File: src/rtl/lcd_bus_monitor_if.sv
// rtl/lcd_bus_monitor_if.sv - HD44780-style LCD bus plus buffer read port and decoded state
interface lcd_bus_monitor_if;
   logic       lcd_e;
   logic       lcd_rs;
   logic       lcd_rw;
   logic [7:0] lcd_data;
   logic [4:0] rd_addr;
   logic [7:0] rd_char;
   logic [6:0] ac;
   logic       disp_on;
   logic       cur_on;
   logic       blink_on;
   logic       inc_mode;
   logic       shift_mode;
   logic       dl;
   logic       nl;
   logic       font;
   logic       busy;
   logic       init_done;
   logic       ovr_err;
   logic       addr_err;

   modport master (
      output lcd_e, lcd_rs, lcd_rw, lcd_data, rd_addr,
      input  rd_char, ac, disp_on, cur_on, blink_on, inc_mode, shift_mode,
             dl, nl, font, busy, init_done, ovr_err, addr_err
   );

   modport slave (
      input  lcd_e, lcd_rs, lcd_rw, lcd_data, rd_addr,
      output rd_char, ac, disp_on, cur_on, blink_on, inc_mode, shift_mode,
             dl, nl, font, busy, init_done, ovr_err, addr_err
   );
endinterface

File: src/rtl/lcd_bus_monitor.sv
// rtl/lcd_bus_monitor.sv - passive HD44780 bus listener with 2x16 character mirror
module lcd_bus_monitor #(
   parameter int CMD_CYC = 4,
   parameter int CLR_CYC = 64
) (
   input logic              clk_i,
   input logic              resetn_i,
   lcd_bus_monitor_if.slave bus
);
   localparam int MAXC = (CLR_CYC > CMD_CYC) ? CLR_CYC : CMD_CYC;
   localparam int CW   = $clog2(MAXC + 1);

   typedef enum logic [1:0] {S_IDLE, S_EXEC, S_BUSY} state_t;

   state_t      state_q;
   logic [CW-1:0] cnt_q;
   logic        busy_q;

   logic        e_s1_q, e_s2_q, e_s3_q;
   logic        rs_s1_q, rs_s2_q, rs_s3_q;
   logic        rw_s1_q, rw_s2_q, rw_s3_q;
   logic [7:0]  data_s1_q, data_s2_q, data_s3_q;

   logic        cmd_rs_q;
   logic [7:0]  cmd_data_q;

   logic [7:0]  cells_q [32];
   logic [7:0]  rd_char_q;
   logic [6:0]  ac_q, ac_d;
   logic        disp_q, disp_d, cur_q, cur_d, blink_q, blink_d;
   logic        inc_q, inc_d, shift_q, shift_d;
   logic        dl_q, dl_d, nl_q, nl_d, font_q, font_d;
   logic        init_done_q, ovr_err_q, addr_err_q;

   logic        init_set, addr_err_set, wr_en, clr_all;
   logic [4:0]  wr_idx;
   logic [CW-1:0] cnt_load;
   logic        fall_wr;

   // Stage 3 holds the values seen in the last cycle E was still high.
   assign fall_wr = e_s3_q & ~e_s2_q & ~rw_s3_q;

   function automatic logic [6:0] ac_step(input logic [6:0] a, input logic inc);
      if (inc) begin
         if (a == 7'h27)      return 7'h40;
         else if (a == 7'h67) return 7'h00;
         else                 return a + 7'd1;
      end else begin
         if (a == 7'h40)      return 7'h27;
         else if (a == 7'h00) return 7'h67;
         else                 return a - 7'd1;
      end
   endfunction

   always_comb begin
      ac_d         = ac_q;
      disp_d       = disp_q;
      cur_d        = cur_q;
      blink_d      = blink_q;
      inc_d        = inc_q;
      shift_d      = shift_q;
      dl_d         = dl_q;
      nl_d         = nl_q;
      font_d       = font_q;
      init_set     = 1'b0;
      addr_err_set = 1'b0;
      wr_en        = 1'b0;
      wr_idx       = {ac_q[6], ac_q[3:0]};
      clr_all      = 1'b0;
      cnt_load     = CW'(CMD_CYC);
      if (cmd_rs_q) begin
         wr_en = (ac_q[6:4] == 3'b000) || (ac_q[6:4] == 3'b100);
         ac_d  = ac_step(ac_q, inc_q);
      end else if (cmd_data_q[7]) begin
         if ((cmd_data_q[6:0] <= 7'h27) ||
             (cmd_data_q[6:0] >= 7'h40 && cmd_data_q[6:0] <= 7'h67)) begin
            ac_d = cmd_data_q[6:0];
         end else begin
            ac_d         = 7'h00;
            addr_err_set = 1'b1;
         end
      end else if (cmd_data_q[6]) begin
         ac_d = ac_q;
      end else if (cmd_data_q[5]) begin
         dl_d     = cmd_data_q[4];
         nl_d     = cmd_data_q[3];
         font_d   = cmd_data_q[2];
         init_set = cmd_data_q[4];
      end else if (cmd_data_q[4]) begin
         if (!cmd_data_q[3]) ac_d = ac_step(ac_q, cmd_data_q[2]);
      end else if (cmd_data_q[3]) begin
         disp_d  = cmd_data_q[2];
         cur_d   = cmd_data_q[1];
         blink_d = cmd_data_q[0];
      end else if (cmd_data_q[2]) begin
         inc_d   = cmd_data_q[1];
         shift_d = cmd_data_q[0];
      end else if (cmd_data_q[1]) begin
         ac_d     = 7'h00;
         cnt_load = CW'(CLR_CYC);
      end else if (cmd_data_q[0]) begin
         ac_d     = 7'h00;
         inc_d    = 1'b1;
         clr_all  = 1'b1;
         cnt_load = CW'(CLR_CYC);
      end
   end

   always_ff @(posedge clk_i) begin
      if (!resetn_i) begin
         state_q     <= S_IDLE;
         cnt_q       <= '0;
         busy_q      <= 1'b0;
         e_s1_q      <= 1'b0; e_s2_q  <= 1'b0; e_s3_q  <= 1'b0;
         rs_s1_q     <= 1'b0; rs_s2_q <= 1'b0; rs_s3_q <= 1'b0;
         rw_s1_q     <= 1'b0; rw_s2_q <= 1'b0; rw_s3_q <= 1'b0;
         data_s1_q   <= 8'h00; data_s2_q <= 8'h00; data_s3_q <= 8'h00;
         cmd_rs_q    <= 1'b0;
         cmd_data_q  <= 8'h00;
         for (int i = 0; i < 32; i++) cells_q[i] <= 8'h20;
         rd_char_q   <= 8'h20;
         ac_q        <= 7'h00;
         disp_q      <= 1'b0; cur_q <= 1'b0; blink_q <= 1'b0;
         inc_q       <= 1'b1; shift_q <= 1'b0;
         dl_q        <= 1'b0; nl_q <= 1'b0; font_q <= 1'b0;
         init_done_q <= 1'b0;
         ovr_err_q   <= 1'b0;
         addr_err_q  <= 1'b0;
      end else begin
         e_s1_q    <= bus.lcd_e;    e_s2_q    <= e_s1_q;    e_s3_q    <= e_s2_q;
         rs_s1_q   <= bus.lcd_rs;   rs_s2_q   <= rs_s1_q;   rs_s3_q   <= rs_s2_q;
         rw_s1_q   <= bus.lcd_rw;   rw_s2_q   <= rw_s1_q;   rw_s3_q   <= rw_s2_q;
         data_s1_q <= bus.lcd_data; data_s2_q <= data_s1_q; data_s3_q <= data_s2_q;
         rd_char_q <= cells_q[bus.rd_addr];
         case (state_q)
            S_IDLE: begin
               if (fall_wr) begin
                  cmd_rs_q   <= rs_s3_q;
                  cmd_data_q <= data_s3_q;
                  state_q    <= S_EXEC;
                  busy_q     <= 1'b1;
               end
            end
            S_EXEC: begin
               ac_q    <= ac_d;
               disp_q  <= disp_d;  cur_q   <= cur_d;  blink_q <= blink_d;
               inc_q   <= inc_d;   shift_q <= shift_d;
               dl_q    <= dl_d;    nl_q    <= nl_d;   font_q  <= font_d;
               if (init_set)     init_done_q <= 1'b1;
               if (addr_err_set) addr_err_q  <= 1'b1;
               if (clr_all) begin
                  for (int i = 0; i < 32; i++) cells_q[i] <= 8'h20;
               end else if (wr_en) begin
                  cells_q[wr_idx] <= cmd_data_q;
               end
               if (fall_wr) ovr_err_q <= 1'b1;
               cnt_q   <= cnt_load;
               state_q <= S_BUSY;
            end
            S_BUSY: begin
               if (fall_wr) ovr_err_q <= 1'b1;
               cnt_q <= cnt_q - CW'(1);
               if (cnt_q <= CW'(1)) begin
                  state_q <= S_IDLE;
                  busy_q  <= 1'b0;
               end
            end
            default: begin
               state_q <= S_IDLE;
               busy_q  <= 1'b0;
            end
         endcase
      end
   end

   assign bus.rd_char    = rd_char_q;
   assign bus.ac         = ac_q;
   assign bus.disp_on    = disp_q;
   assign bus.cur_on     = cur_q;
   assign bus.blink_on   = blink_q;
   assign bus.inc_mode   = inc_q;
   assign bus.shift_mode = shift_q;
   assign bus.dl         = dl_q;
   assign bus.nl         = nl_q;
   assign bus.font       = font_q;
   assign bus.busy       = busy_q;
   assign bus.init_done  = init_done_q;
   assign bus.ovr_err    = ovr_err_q;
   assign bus.addr_err   = addr_err_q;
endmodule
File: src/flat_wrapper.sv
// flat-port wrapper written by rule: the top's interface ports become plain ports
module lcd_bus_monitor_flat 
#(
   parameter int CMD_CYC = 4,
   parameter int CLR_CYC = 64
)
  (clk_i, resetn_i, bus_lcd_e, bus_lcd_rs, bus_lcd_rw, bus_lcd_data, bus_rd_addr, bus_rd_char, bus_ac, bus_disp_on, bus_cur_on, bus_blink_on, bus_inc_mode, bus_shift_mode, bus_dl, bus_nl, bus_font, bus_busy, bus_init_done, bus_ovr_err, bus_addr_err);
  lcd_bus_monitor_if bus_i ();
  input logic clk_i;
  input logic resetn_i;
  input wire logic [$bits(bus_i.lcd_e)-1:0] bus_lcd_e;
  input wire logic [$bits(bus_i.lcd_rs)-1:0] bus_lcd_rs;
  input wire logic [$bits(bus_i.lcd_rw)-1:0] bus_lcd_rw;
  input wire logic [$bits(bus_i.lcd_data)-1:0] bus_lcd_data;
  input wire logic [$bits(bus_i.rd_addr)-1:0] bus_rd_addr;
  output wire logic [$bits(bus_i.rd_char)-1:0] bus_rd_char;
  output wire logic [$bits(bus_i.ac)-1:0] bus_ac;
  output wire logic [$bits(bus_i.disp_on)-1:0] bus_disp_on;
  output wire logic [$bits(bus_i.cur_on)-1:0] bus_cur_on;
  output wire logic [$bits(bus_i.blink_on)-1:0] bus_blink_on;
  output wire logic [$bits(bus_i.inc_mode)-1:0] bus_inc_mode;
  output wire logic [$bits(bus_i.shift_mode)-1:0] bus_shift_mode;
  output wire logic [$bits(bus_i.dl)-1:0] bus_dl;
  output wire logic [$bits(bus_i.nl)-1:0] bus_nl;
  output wire logic [$bits(bus_i.font)-1:0] bus_font;
  output wire logic [$bits(bus_i.busy)-1:0] bus_busy;
  output wire logic [$bits(bus_i.init_done)-1:0] bus_init_done;
  output wire logic [$bits(bus_i.ovr_err)-1:0] bus_ovr_err;
  output wire logic [$bits(bus_i.addr_err)-1:0] bus_addr_err;
  assign bus_i.lcd_e = bus_lcd_e;
  assign bus_i.lcd_rs = bus_lcd_rs;
  assign bus_i.lcd_rw = bus_lcd_rw;
  assign bus_i.lcd_data = bus_lcd_data;
  assign bus_i.rd_addr = bus_rd_addr;
  assign bus_rd_char = bus_i.rd_char;
  assign bus_ac = bus_i.ac;
  assign bus_disp_on = bus_i.disp_on;
  assign bus_cur_on = bus_i.cur_on;
  assign bus_blink_on = bus_i.blink_on;
  assign bus_inc_mode = bus_i.inc_mode;
  assign bus_shift_mode = bus_i.shift_mode;
  assign bus_dl = bus_i.dl;
  assign bus_nl = bus_i.nl;
  assign bus_font = bus_i.font;
  assign bus_busy = bus_i.busy;
  assign bus_init_done = bus_i.init_done;
  assign bus_ovr_err = bus_i.ovr_err;
  assign bus_addr_err = bus_i.addr_err;
  lcd_bus_monitor #(.CMD_CYC(CMD_CYC), .CLR_CYC(CLR_CYC)) u_core (.clk_i(clk_i), .resetn_i(resetn_i), .bus(bus_i));
endmodule
File: config.mk
export PLATFORM = ihp-sg13g2
export DESIGN_NAME = lcd_bus_monitor_flat
export DESIGN_NICKNAME = d
export VERILOG_FILES = /design/src/rtl/lcd_bus_monitor_if.sv /design/src/rtl/lcd_bus_monitor.sv /design/src/flat_wrapper.sv
export SDC_FILE = /design/constraint.sdc
export NUM_CORES = 1
export LEC_CHECK = 0
export ABC_AREA = 0
export BUFFER_PORTS_ARGS = -buffer_cell sg13g2_buf_2
export CAP_MARGIN = 15
export CORE_ASPECT_RATIO = 1.4
export CORE_MARGIN = 20
export CORE_UTILIZATION = 45
export CTS_CLUSTER_DIAMETER = 100
export DETAILED_ROUTE_END_ITERATION = 10
export SLEW_MARGIN = 20
export SYNTH_ARGS = -nofsm -noshare
export SYNTH_HDL_FRONTEND = slang
export SYNTH_SLANG_ARGS = --single-unit
File: constraint.sdc
create_clock -name clk_i -period 1.6 [get_ports clk_i]
set_input_delay 0.16 -clock clk_i [delete_from_list [all_inputs] [get_ports clk_i]]
set_output_delay 0.16 -clock clk_i [all_outputs]
set_load 0.05 [all_outputs]
==> metrics.csv, run 1 <==
stage,metric,value,unit
flow_run,maxCapViolCount,0,
sta,finClkSkew,6.04,ps
placed_design,placed_area,33500,sq um
hold_path,hold_class,in -> reg,
logic_synthesis,yosysWarnings,1,
placed_design,io_buffers,44,
finish,drive_gt1_frac,0.0938,
grt,grt_pass1_vias,13000,
setup_path,rrSetupSlack,100,ps
placed_design,pre_cts_ws,-259,ps
logic_synthesis,ys_seq_area_frac,0.536,
finish,final_cells,2185,
logic_synthesis,yosys.area.top_type,dfrbpq_1,
power_and_ir_drop,p_comb_frac,0.034,
power_and_ir_drop,p_per_area,542,nW/um^2
sta,hold_viol_final,0,
floorplan,start_util,0.459,
floorplan,die_y,348,um
floorplan,nWellTaps,0,
finish,n_antenna_cell,0,
logic_synthesis,ys_ff_latch,334,
sta,drv_fanout,0,
sta,max_freq,668,MHz
logic_synthesis,syn_inst,1635,
floorplan,io_pins,45,
sta,finalCritPeriodShare,0.936,
clock_network,clk_pin_slew,20,ps
sta,tightest_slew,399,ps
placed_design,dp_hpwl,46300,um
clock_network,clk_latency,280,ps
route,ant_nets,0,
route,highest-signal-layer,Metal5,
outcome,status,"complete, no violations",
route,routedLengthmetal2,34500,um
clock_network,cts_root_buffer,buf_16,
logic_synthesis,synth_comb_area_leader,simple AND/OR/NAND/NOR gates,
route,vias,13100,
finish,fillCellCount,3614,
logic_synthesis,synth_top_area_share,0.536,
route,wl_metal4,2440,um
sta,slew_violations,0,
power_and_ir_drop,internal-power,16.7,mW
logic_synthesis,synthDistinctLibCells,39,
setup_path,worstPathMaxFanout,8,
floorplan,die_width,260,um
power_and_ir_drop,clkPwrFrac,0.393,
setup_path,r2r_start,u_core.state_q[0],
setup_path,worst-r2r-cell-count,9,
power_and_ir_drop,p_leak,2090,nW
grt,gr-usage-all-layers,0.0867,
floorplan,dieArea,90600,sq um
finish,area_growth,18.8,%
grt,antenna_found_initial,0,
floorplan,core_area,66500,sq um
placed_design,finalWeightedCongestion,0.498,
clock_network,cts_max_level,3,
route,dr.pass1.iters,5,
logic_synthesis,yosys_most_used_dff,dfrbpq_1,
finish,fin_area,36300,sq um
grt,gr-total-overflow,0,
clock_network,numCtsBuffers,51,
logic_synthesis,yosys-top-cells-area,"dfrbpq_1 (54%), mux4_1 (8.1%), o21ai_1 (7.7%), nand2_1 (6.9%), nand3_1 (3.7%)",
floorplan,fp-row-count,80,
grt,grt_first_pass_wirelength,91800,um
power_and_ir_drop,switchingPower,2.93,mW
placed_design,placedCellCount,2112,
sta,grt_setup_unrepaired,false,
setup_path,start_kind,register,
sta,setup_slack,103,ps
route,vias_per_cell,6.01,
power_and_ir_drop,p_sw_frac,0.149,
clock_network,cts_sinks,334,
power_and_ir_drop,ir_drop,0.0146,V
setup_path,endpoint_kind,register,
logic_synthesis,netlist_area,30500,sq um
sta,max_slew_margin,0.841,
power_and_ir_drop,pwr-share-seq,0.572,
hold_path,worstHoldEndpoint,u_core.rs_s1_q,
logic_synthesis,synthMuxAreaShare,0.0912,
route,drc,0,
logic_synthesis,syn_avg_cell_area,18.7,sq um
route,wirelength,60100,um
setup_path,cp.arrival,1650,ps
finish,layout_common_cells,"tiehi (334), dfrbpq_1 (333), nand2_1 (289), o21ai_1 (260), buf_1 (210)",
logic_synthesis,yosys.area_share.simple,0.178,
sta,final.setup.tns,0,ps
finish,layout_commonest_cell,tiehi,
finish,fin_nets,2198,
route,drtIter0Drc,879,
setup_path,critPathKind,reg -> reg,
sta,holdWs,39.6,ps
sta,period_minus_slack,1500,ps
setup_path,required,1750,ps
clock_network,clock_path_buffers,3,
sta,setup_viol,0,
route,metal3_length,23200,um
hold_path,min_from,bus_lcd_rs,
route,routedWlPerCell,27.5,um
logic_synthesis,synthXorXnorAreaFrac,0.00333,
power_and_ir_drop,power.total,19.7,mW
hold_path,whs_path_depth,2,
setup_path,timing.rr.end,u_core.cells_q[14][4],
logic_synthesis,synth_compound_area_frac,0.113,
grt,grt_max_degree,9,
clock_network,cts_tree,built,
finish,postLayoutCoreUtil,0.546,
routing by layer:
metal   track usage  up-vias
Metal5            0        -
Metal4      0.00181        6
Metal3        0.118      326
Metal2        0.241     6024
Metal1            -     6767
final cells by class:
| type | instances | area, sq um | area share |
|---|---|---|---|
| Clock inverter | 1 | 7.26 | 0.000200 |
| Inverter | 25 | 138 | 0.00380 |
| Tie cell | 334 | 2420 | 0.0668 |
| Clock buffer | 57 | 2590 | 0.0713 |
| Multi-Input combinational cell | 1110 | 11800 | 0.325 |
| Timing Repair Buffer | 324 | 2960 | 0.0816 |
| Sequential cell | 334 | 16400 | 0.451 |
synthesized netlist by cell type (6+ instances only):
cell,count
nor2_2,17
nand2_1,289
a21oi_1,63
buf_2,38
nand2b_1,26
dfrbpq_1,334
buf_1,54
nor2b_1,12
nor2_1,73
a221oi_1,9
nor3_1,17
nor3_2,6
mux4_1,65
inv_1,24
nor4_1,11
mux2_1,17
and2_1,46
xnor2_1,6
buf_8,44
buf_4,28
nand3_1,123
nand2_2,12
or2_1,6
a22oi_1,31
o21ai_1,260
registers in the layout, summed over array words and instances, names as in the netlist, 2 cells and up:
| signal | count |
|---|---|
| u_core.cmd_data_q | 8 |
| u_core.bus.ac | 7 |
| u_core.state_q | 2 |
| u_core.cnt_q | 7 |
| u_core.data_s2_q | 8 |
| u_core.data_s1_q | 8 |
| u_core.bus.rd_char | 8 |
| u_core.cells_q | 256 |
| u_core.data_s3_q | 8 |
cell families after synthesis:
family          after synthesis
other cells                   1
simple gates                653
buf+inv                     190
flops                       334
mux                          82
xor+xnor                      7
compound gates              368
power groups by stage:
stage | Sequential (mW) | Clock, mW | Combinational, mW
after floorplan | 11.4 | 0 | 0.506
after detailed placement | 11.3 | 0 | 0.649
after global routing | 11.3 | 8.09 | 0.734
after CTS | 11.3 | 7.79 | 0.661
after global placement | 11.3 | 0 | 0.643
final | 11.3 | 7.73 | 0.678
repair_timing:
item | 4_1_cts | 5_1_grt
gates resized for setup | 3 | 7
setup endpoints to repair | 44 | 69
hold buffers | 7 | 2
gates cloned | 0 | 0
pin swaps | 0 | 4
endpoints found under the hold margin | 7 | 2
setup buffers | 0 | 7
worst max-delay path, cell delays in order (launching register included):
cell	delay (ps)
dfrbpq_1	210
nor2b_2	130
buf_2	110
nand4_1	210
nor3_2	200
buf_2	150
nand2_2	70
buf_1	160
nand3_1	80
o21ai_1	50
how the worst max path moves through the flow:
| stage | startpoint | end | slack (ps) | cells after the start |
|---|---|---|---|---|
| detailed placement | u_core.cmd_data_q[4] | u_core.cells_q[27][3] | -260 | 10 |
| CTS | u_core.cmd_data_q[6] | u_core.cells_q[27][3] | 30 | 10 |
| finish | u_core.state_q[0] | u_core.cells_q[14][4] | 100 | 9 |
| global route | u_core.state_q[0] | u_core.cells_q[14][1] | 0.4 | 9 |
| global placement | bus_rd_addr[2] | u_core.bus.rd_char[2] | 3 | 8 |
| floorplan | u_core.bus.ac[4] | u_core.cells_q[18][6] | 210 | 10 |
No activity file was read; power rests on OpenSTA's default activity.
==> run 2, diff against run 1 <==
Settings changed: RECOVER_POWER from default to 25.
Clock period 1.6 ns to 1.5 ns, I/O delays scaled along.
==> run 2 against run 1 <==
Compared with the run above: first-iteration DRC count fell by 1.6%; wire length barely moved; clock power rose by 6.5%; non-clock buffer count rose by 39; worst hold slack improved by 58 ps; combinational power rose by 8.4%; clock-buffer cell count did not move; register-to-register slack got worse by 20 ps; die area did not move; worst setup slack got worse by 79 ps; global-route usage fell by 0.064 points.
==> metrics.csv, run 2 (synthesized netlist as in run 1, its figures left out) <==
stage,metric,value,unit,change
power_and_ir_drop,p_leak,2070,nW,-1.1%
placed_design,placed_area,33800,sq um,+1.0%
placed_design,placedCellCount,2130,,+0.85%
power_and_ir_drop,internal-power,17.9,mW,+6.7%
setup_path,required,1610,ps,-140 ps
power_and_ir_drop,switchingPower,3.12,mW,+6.3%
setup_path,slowest_stage,buf_1,,
finish,n_antenna_cell,0,,unchanged
sta,max_freq,677,MHz,
route,routedWlPerCell,27.0,um,-1.7%
floorplan,io_pins,45,,unchanged
sta,max_slew_margin,0.866,,+0.0255
finish,fin_area,36800,sq um,+1.6%
floorplan,dieArea,90600,sq um,unchanged
grt,grt_max_degree,9,,unchanged
sta,tightest_slew,335,ps,-63.9 ps
floorplan,start_util,0.459,,unchanged
finish,multi_input_comb_area,11800,sq um,+0.11%
grt,grt_first_pass_wirelength,91400,um,-0.43%
sta,drv_fanout,0,,unchanged
finish,largest_reg_flops,256,,unchanged
clock_network,clk_latency,280,ps,about the same
power_and_ir_drop,p_comb_frac,0.035,,about the same
route,dr.pass1.iters,5,,unchanged
flow_run,maxCapViolCount,0,,unchanged
placed_design,dp_hpwl,46300,um,about the same
finish,fillCellCount,3573,,-1.1%
placed_design,finalWeightedCongestion,0.497,,-0.12%
finish,postLayoutCoreUtil,0.554,,+0.00862
sta,grt_setup_unrepaired,true,,
clock_network,cts_tree,built,,
route,drtIter0Drc,865,,-1.6%
floorplan,nWellTaps,0,,unchanged
grt,grt_pass1_vias,12900,,-0.76%
setup_path,max_stage_delay,290,ps,+80 ps
route,drc,0,,unchanged
sta,slew_violations,0,,unchanged
setup_path,critPathBufInv,4,,+1
hold_path,hold_class,in -> reg,,
clock_network,cts_sinks,334,,unchanged
clock_network,cts_max_level,3,,unchanged
setup_path,crit_path_frequent_cell,buf_1,,
grt,use_metal3,0.120,,+0.00190
power_and_ir_drop,ir_drop,0.0107,V,-27%
grt,grt.metal4_usage,0.00353,,+0.00172
placed_design,io_buffers,44,,unchanged
grt,antenna_found_initial,0,,unchanged
finish,area_growth,20.7,%,
route,wirelength,60200,um,about the same
setup_path,cp.arrival,1580,ps,-70 ps
power_and_ir_drop,pwr-share-seq,0.572,,about the same
grt,use_metal2,0.234,,-0.00705
outcome,status,"complete, no violations",,
clock_network,cts_root_buffer,buf_16,,
route,ant_nets,0,,unchanged
power_and_ir_drop,clkPwrFrac,0.393,,about the same
route,vias,13200,,+0.75%
setup_path,critPathKind,in -> reg,,
floorplan,die_y,348,um,unchanged
grt,gr-usage-all-layers,0.0860,,-0.000641
sta,hold_viol_final,0,,unchanged
grt,grt.busiest_layer,Metal2,,
sta,period_minus_slack,1480,ps,
setup_path,worstPathMaxFanout,7,,-1
sta,setup_viol,0,,unchanged
finish,regMostFlops,u_core.cells_q,,
power_and_ir_drop,p_per_area,569,nW/um^2,+5.0%
sta,finClkSkew,5.91,ps,-0.131 ps
setup_path,worstPathCellList,"buf_2, buf_4, buf_1, buf_1, mux4_1, nand2b_1, o21ai_1, and2_1, nor4_1",,
finish,drive_gt1_frac,0.107,,+0.0136
setup_path,endpoint_kind,register,,
power_and_ir_drop,p_sw_frac,0.149,,-0.000476
floorplan,fp-row-count,80,,unchanged
finish,layout_common_cells,"dfrbpq_1 (334), tiehi (334), nand2_1 (288), o21ai_1 (260), buf_1 (216)",,
finish,fin_nets,2237,,+1.8%
grt,gr-total-overflow,0,,unchanged
finish,seq_area,16400,sq um,about the same
clock_network,numCtsBuffers,51,,unchanged
clock_network,clock_path_buffers,3,,unchanged
route,vias_per_cell,5.95,,-1.0%
clock_network,clk_pin_slew,30,ps,about the same
floorplan,die_width,260,um,unchanged
sta,finalCritPeriodShare,0.984,,
setup_path,critical_path.top_delay_family,buffers and inverters,,
setup_path,start_kind,input port,,
floorplan,core_area,66500,sq um,unchanged
finish,final_cells,2224,,+1.8%
==> run 2: cell count changes in the layout (fill, tap and decap cells not counted), moves of 2 or more <==
cell / change
buf_4: +11
buf_2: +10
buf_8: +10
buf_1: +6
dlygate4sd3_1: +2
==> run 2: area by class of cell <==
cell class / instances / share of cell area
Clock buffer: 57 / 0.0702
Clock inverter: 1 / 0.000197
Inverter: 25 / 0.00374
Timing Repair Buffer: 363 / 0.0956
Sequential cell: 334 / 0.444
Tie cell: 334 / 0.0658
Multi-Input combinational cell: 1110 / 0.320
==> run 2: stage by stage <==
| step | hold slack [ps] | worst slack [ps] | power, mW | setup TNS (ps) |
|---|---|---|---|---|
| 5_1_grt | 69.5 | -0.716 | 21.4 | -1.04 |
| 2_1_floorplan | 241 | 109 | 12.7 | 0 |
| 4_1_cts | 58.8 | 0.693 | 21.0 | 0 |
| 3_3_place_gp | 251 | 30.8 | 12.8 | 0 |
| 3_5_place_dp | 254 | -83.0 | 12.8 | -1100 |
| 6_report | 97.6 | 23.5 | 21.0 | 0 |
==> run 2: power groups by stage <==
stage	Sequential, mW	Clock (mW)	Combinational, mW
after floorplan	12.1	0	0.540
after global routing	12.0	8.62	0.793
after detailed placement	12.1	0	0.699
after CTS	12.0	8.31	0.719
final	12.0	8.23	0.735
after global placement	12.1	0	0.695
==> run 2: worst paths after layout <==
check	cells after the start	start	slack, ps	endpoint
worst max register to register	10	u_core.cmd_data_q[6]	80	u_core.cells_q[2][4]
worst max-delay path	9	bus_rd_addr[2]	20	u_core.bus.rd_char[2]
worst min-delay path	2	resetn_i	100	u_core.bus.inc_mode
worst min register to register	1	u_core.data_s2_q[6]	260	u_core.data_s3_q[6]
==> run 2: what timing repair did <==
| item | 4_1_cts | 5_1_grt |
|---|---|---|
| setup endpoints to repair | 31 | 195 |
| resized for setup | 3 | 19 |
| gates cloned | 0 | 0 |
| pin swaps | 1 | 11 |
| setup buffers | 2 | 23 |
| hold endpoints to repair | 11 | 0 |
| hold buffers | 11 | 0 |
==> run 2: per-layer routing <==
metal / up-vias / wire (um)
Metal1: 6848 / -
Metal2: 5978 / 34000
Metal3: 394 / 23400
Metal4: 2 / 2690
Metal5: - / 5
==> run 2: worst reg2reg max path: stages, from the launching register on <==
cell and delay, ps:
dfrbpq_1 180, or3_1 180, nor3_2 120, and2_2 160, a21oi_2 100, buf_8 110
buf_8 70, buf_2 130, buf_2 130, nand3_1 50, o21ai_1 60
==> run 3, diff against run 2 <==
==> constraint.sdc (replaced) <==
create_clock -name clk_i -period 1.5 [get_ports clk_i]
set_input_delay 0 -clock clk_i [delete_from_list [all_inputs] [get_ports clk_i]]
set_output_delay 0 -clock clk_i [all_outputs]
set_load 0.05 [all_outputs]
==> run 3 against run 2 <==
Compared with the run above: clock power hardly changed; worst hold slack worse by 9.7 ps; flip-flop and latch count unchanged; maximum frequency up 4.7%; critical path depth is 3 lower; cell area fell by 0.80%; non-clock buffer count down 13; combinational power fell by 0.8%; clock-buffer cell count did not move; total power is essentially flat; largest power group unchanged; first-iteration DRC count down 5.9%; die area unchanged.
==> metrics.csv, run 3 (synthesized netlist as in run 1, its figures left out) <==
stage,metric,value,unit,change
outcome,status,"complete, no violations",,
power_and_ir_drop,p_leak,2080,nW,+0.81%
sta,slew_violations,0,,unchanged
route,routedWlPerCell,27.5,um,+1.8%
sta,tightest_slew,418,ps,+82.5 ps
setup_path,required,1660,ps,+50 ps
sta,hold_viol_final,0,,unchanged
route,drtIter0Drc,814,,-5.9%
sta,max_slew_margin,0.833,,-0.0329
grt,grt_max_degree,9,,unchanged
finish,layout_common_cells,"dfrbpq_1 (334), tiehi (334), nand2_1 (289), o21ai_1 (260), buf_1 (245)",,
placed_design,placed_area,33700,sq um,-0.35%
floorplan,die_width,260,um,unchanged
clock_network,clk_pin_slew,20,ps,about the same
setup_path,start_kind,register,,
finish,fin_nets,2224,,-0.58%
finish,drive_gt1_frac,0.0882,,-0.0193
route,wirelength,60900,um,+1.2%
setup_path,r2r_start,u_core.bus.ac[6],,
route,dr.pass1.iters,5,,unchanged
floorplan,dieArea,90600,sq um,unchanged
setup_path,endpoint_kind,register,,
placed_design,dp_hpwl,47200,um,+2.1%
setup_path,worstPathMaxFanout,8,,+1
grt,grt.metal4_usage,0.00500,,+0.00148
hold_path,hold_class,in -> reg,,
floorplan,fp-row-count,80,,unchanged
floorplan,die_y,348,um,unchanged
setup_path,critPathKind,reg -> reg,,
grt,gr-usage-all-layers,0.0873,,+0.00126
setup_path,crit_path_frequent_cell,buf_1,,
finish,n_antenna_cell,0,,unchanged
hold_path,whs_path_depth,4,,+2
setup_path,cp.arrival,1570,ps,about the same
grt,antenna_found_initial,0,,unchanged
grt,use_metal3,0.120,,about the same
grt,grt_pass1_vias,13100,,+1.9%
sta,drv_fanout,0,,unchanged
sta,max_freq,709,MHz,+4.7%
power_and_ir_drop,power.total,21.0,mW,about the same
route,drc,0,,unchanged
floorplan,core_area,66500,sq um,unchanged
placed_design,placedCellCount,2129,,-0.047%
sta,holdWs,87.9,ps,-9.74 ps
flow_run,maxCapViolCount,0,,unchanged
grt,grt_first_pass_wirelength,92500,um,+1.2%
sta,setup_viol,0,,unchanged
sta,period_minus_slack,1410,ps,-66.3 ps
setup_path,rrSetupSlack,90,ps,about the same
power_and_ir_drop,p_per_area,574,nW/um^2,+0.90%
setup_path,critical_path.top_delay_family,buffers and inverters,,
setup_path,worst-r2r-cell-count,6,,-4
power_and_ir_drop,ir_drop,0.0127,V,+18%
clock_network,cts_tree,built,,
setup_path,worstPathCellList,"buf_2, nor3_1, nor2b_1, buf_1, buf_1, o21ai_1",,
hold_path,min_from,bus_rd_addr[4],,
route,vias,13300,,+0.63%
hold_path,worstHoldEndpoint,u_core.bus.rd_char[0],,
route,ant_nets,0,,unchanged
clock_network,cts_max_level,3,,unchanged
placed_design,finalWeightedCongestion,0.514,,+3.3%
placed_design,io_buffers,44,,unchanged
finish,area_growth,19.7,%,
finish,largest_reg_flops,256,,unchanged
floorplan,io_pins,45,,unchanged
setup_path,slowest_stage,dfrbpq_1,,
grt,grt.busiest_layer,Metal2,,
floorplan,start_util,0.459,,unchanged
setup_path,timing.rr.end,u_core.cells_q[3][3],,
clock_network,clk_latency,280,ps,about the same
setup_path,max_stage_delay,250,ps,-40 ps
clock_network,cts_root_buffer,buf_16,,
floorplan,nWellTaps,0,,unchanged
finish,fin_area,36600,sq um,-0.80%
grt,gr-total-overflow,0,,unchanged
route,vias_per_cell,6.02,,+1.2%
finish,regMostFlops,u_core.cells_q,,
clock_network,cts_sinks,334,,unchanged
clock_network,numCtsBuffers,51,,unchanged
sta,finalCritPeriodShare,0.940,,-0.0442
sta,finClkSkew,6.99,ps,+1.08 ps
setup_path,critPathBufInv,3,,-1
grt,use_metal2,0.238,,+0.00415
finish,final_cells,2211,,-0.58%
clock_network,clock_path_buffers,3,,unchanged
run 3: changes by cell type in the layout (fill, tap and decap cells not counted), sizes merged:
cell,before,now
dlygate4sd3,11,12
buf,409,395
run 3: area by class of cell:
type	instances	area, sq um
Sequential cell	334	16400
Multi-Input combinational cell	1110	11800
Inverter	25	138
Fill cell	3560	29900
Tie cell	334	2420
Clock inverter	1	7.26
Clock buffer	57	2590
Timing Repair Buffer	350	3220
run 3: how the worst max path moves through the flow:
stage | cells after the start | endpoint | slack, ps | from
after floorplan | 10 | u_core.cells_q[18][6] | 110 | u_core.bus.ac[4]
after CTS | 8 | u_core.cells_q[30][0] | 30 | u_core.state_q[0]
after detailed placement | 7 | u_core.cells_q[3][2] | -30 | u_core.state_q[0]
final | 6 | u_core.cells_q[3][3] | 90 | u_core.bus.ac[6]
after global routing | 6 | u_core.cells_q[7][2] | -2 | u_core.bus.ac[2]
after global placement | 7 | u_core.cells_q[3][1] | 6 | u_core.state_q[0]
run 3: timing repair:
action                     in CTS  in global routing
hold buffers                   12                  0
hold endpoints to repair       13                  0
setup endpoints to repair       6                114
pin swaps                       1                  5
gates resized for setup         1                  9
gates cloned                    0                  0
setup buffers                   1                 11
run 3: through the flow:
step | TNS (ps) | utilization | worst slack [ps]
after floorplan | 0 | - | 109
after global placement | 0 | 0.507 | 6.22
after detailed placement | -106 | 0.507 | -33.0
after CTS | 0 | 0.549 | 30.0
after global routing | -2.31 | 0.550 | -2.31
final | 0 | 0.550 | 89.9
run 3: power by group:
group          internal [mW]  total (mW)  switching, mW
Combinational          0.333       0.729          0.395
Sequential              12.0        12.0         0.0107
Clock                   5.52        8.26           2.74
run 3: tightest hold or removal path, stage by stage:
cell and delay, ps:
buf_2 110, nand3_1 110, o21ai_1 60, nor4_1 50
run 3: metal layers:
layer	part of all wire	wire length, um	up-vias
Metal1	-	-	6824
Metal2	0.57	34500	6096
Metal4	0.047	2870	0
Metal5	0	0	-
Metal3	0.39	23500	385
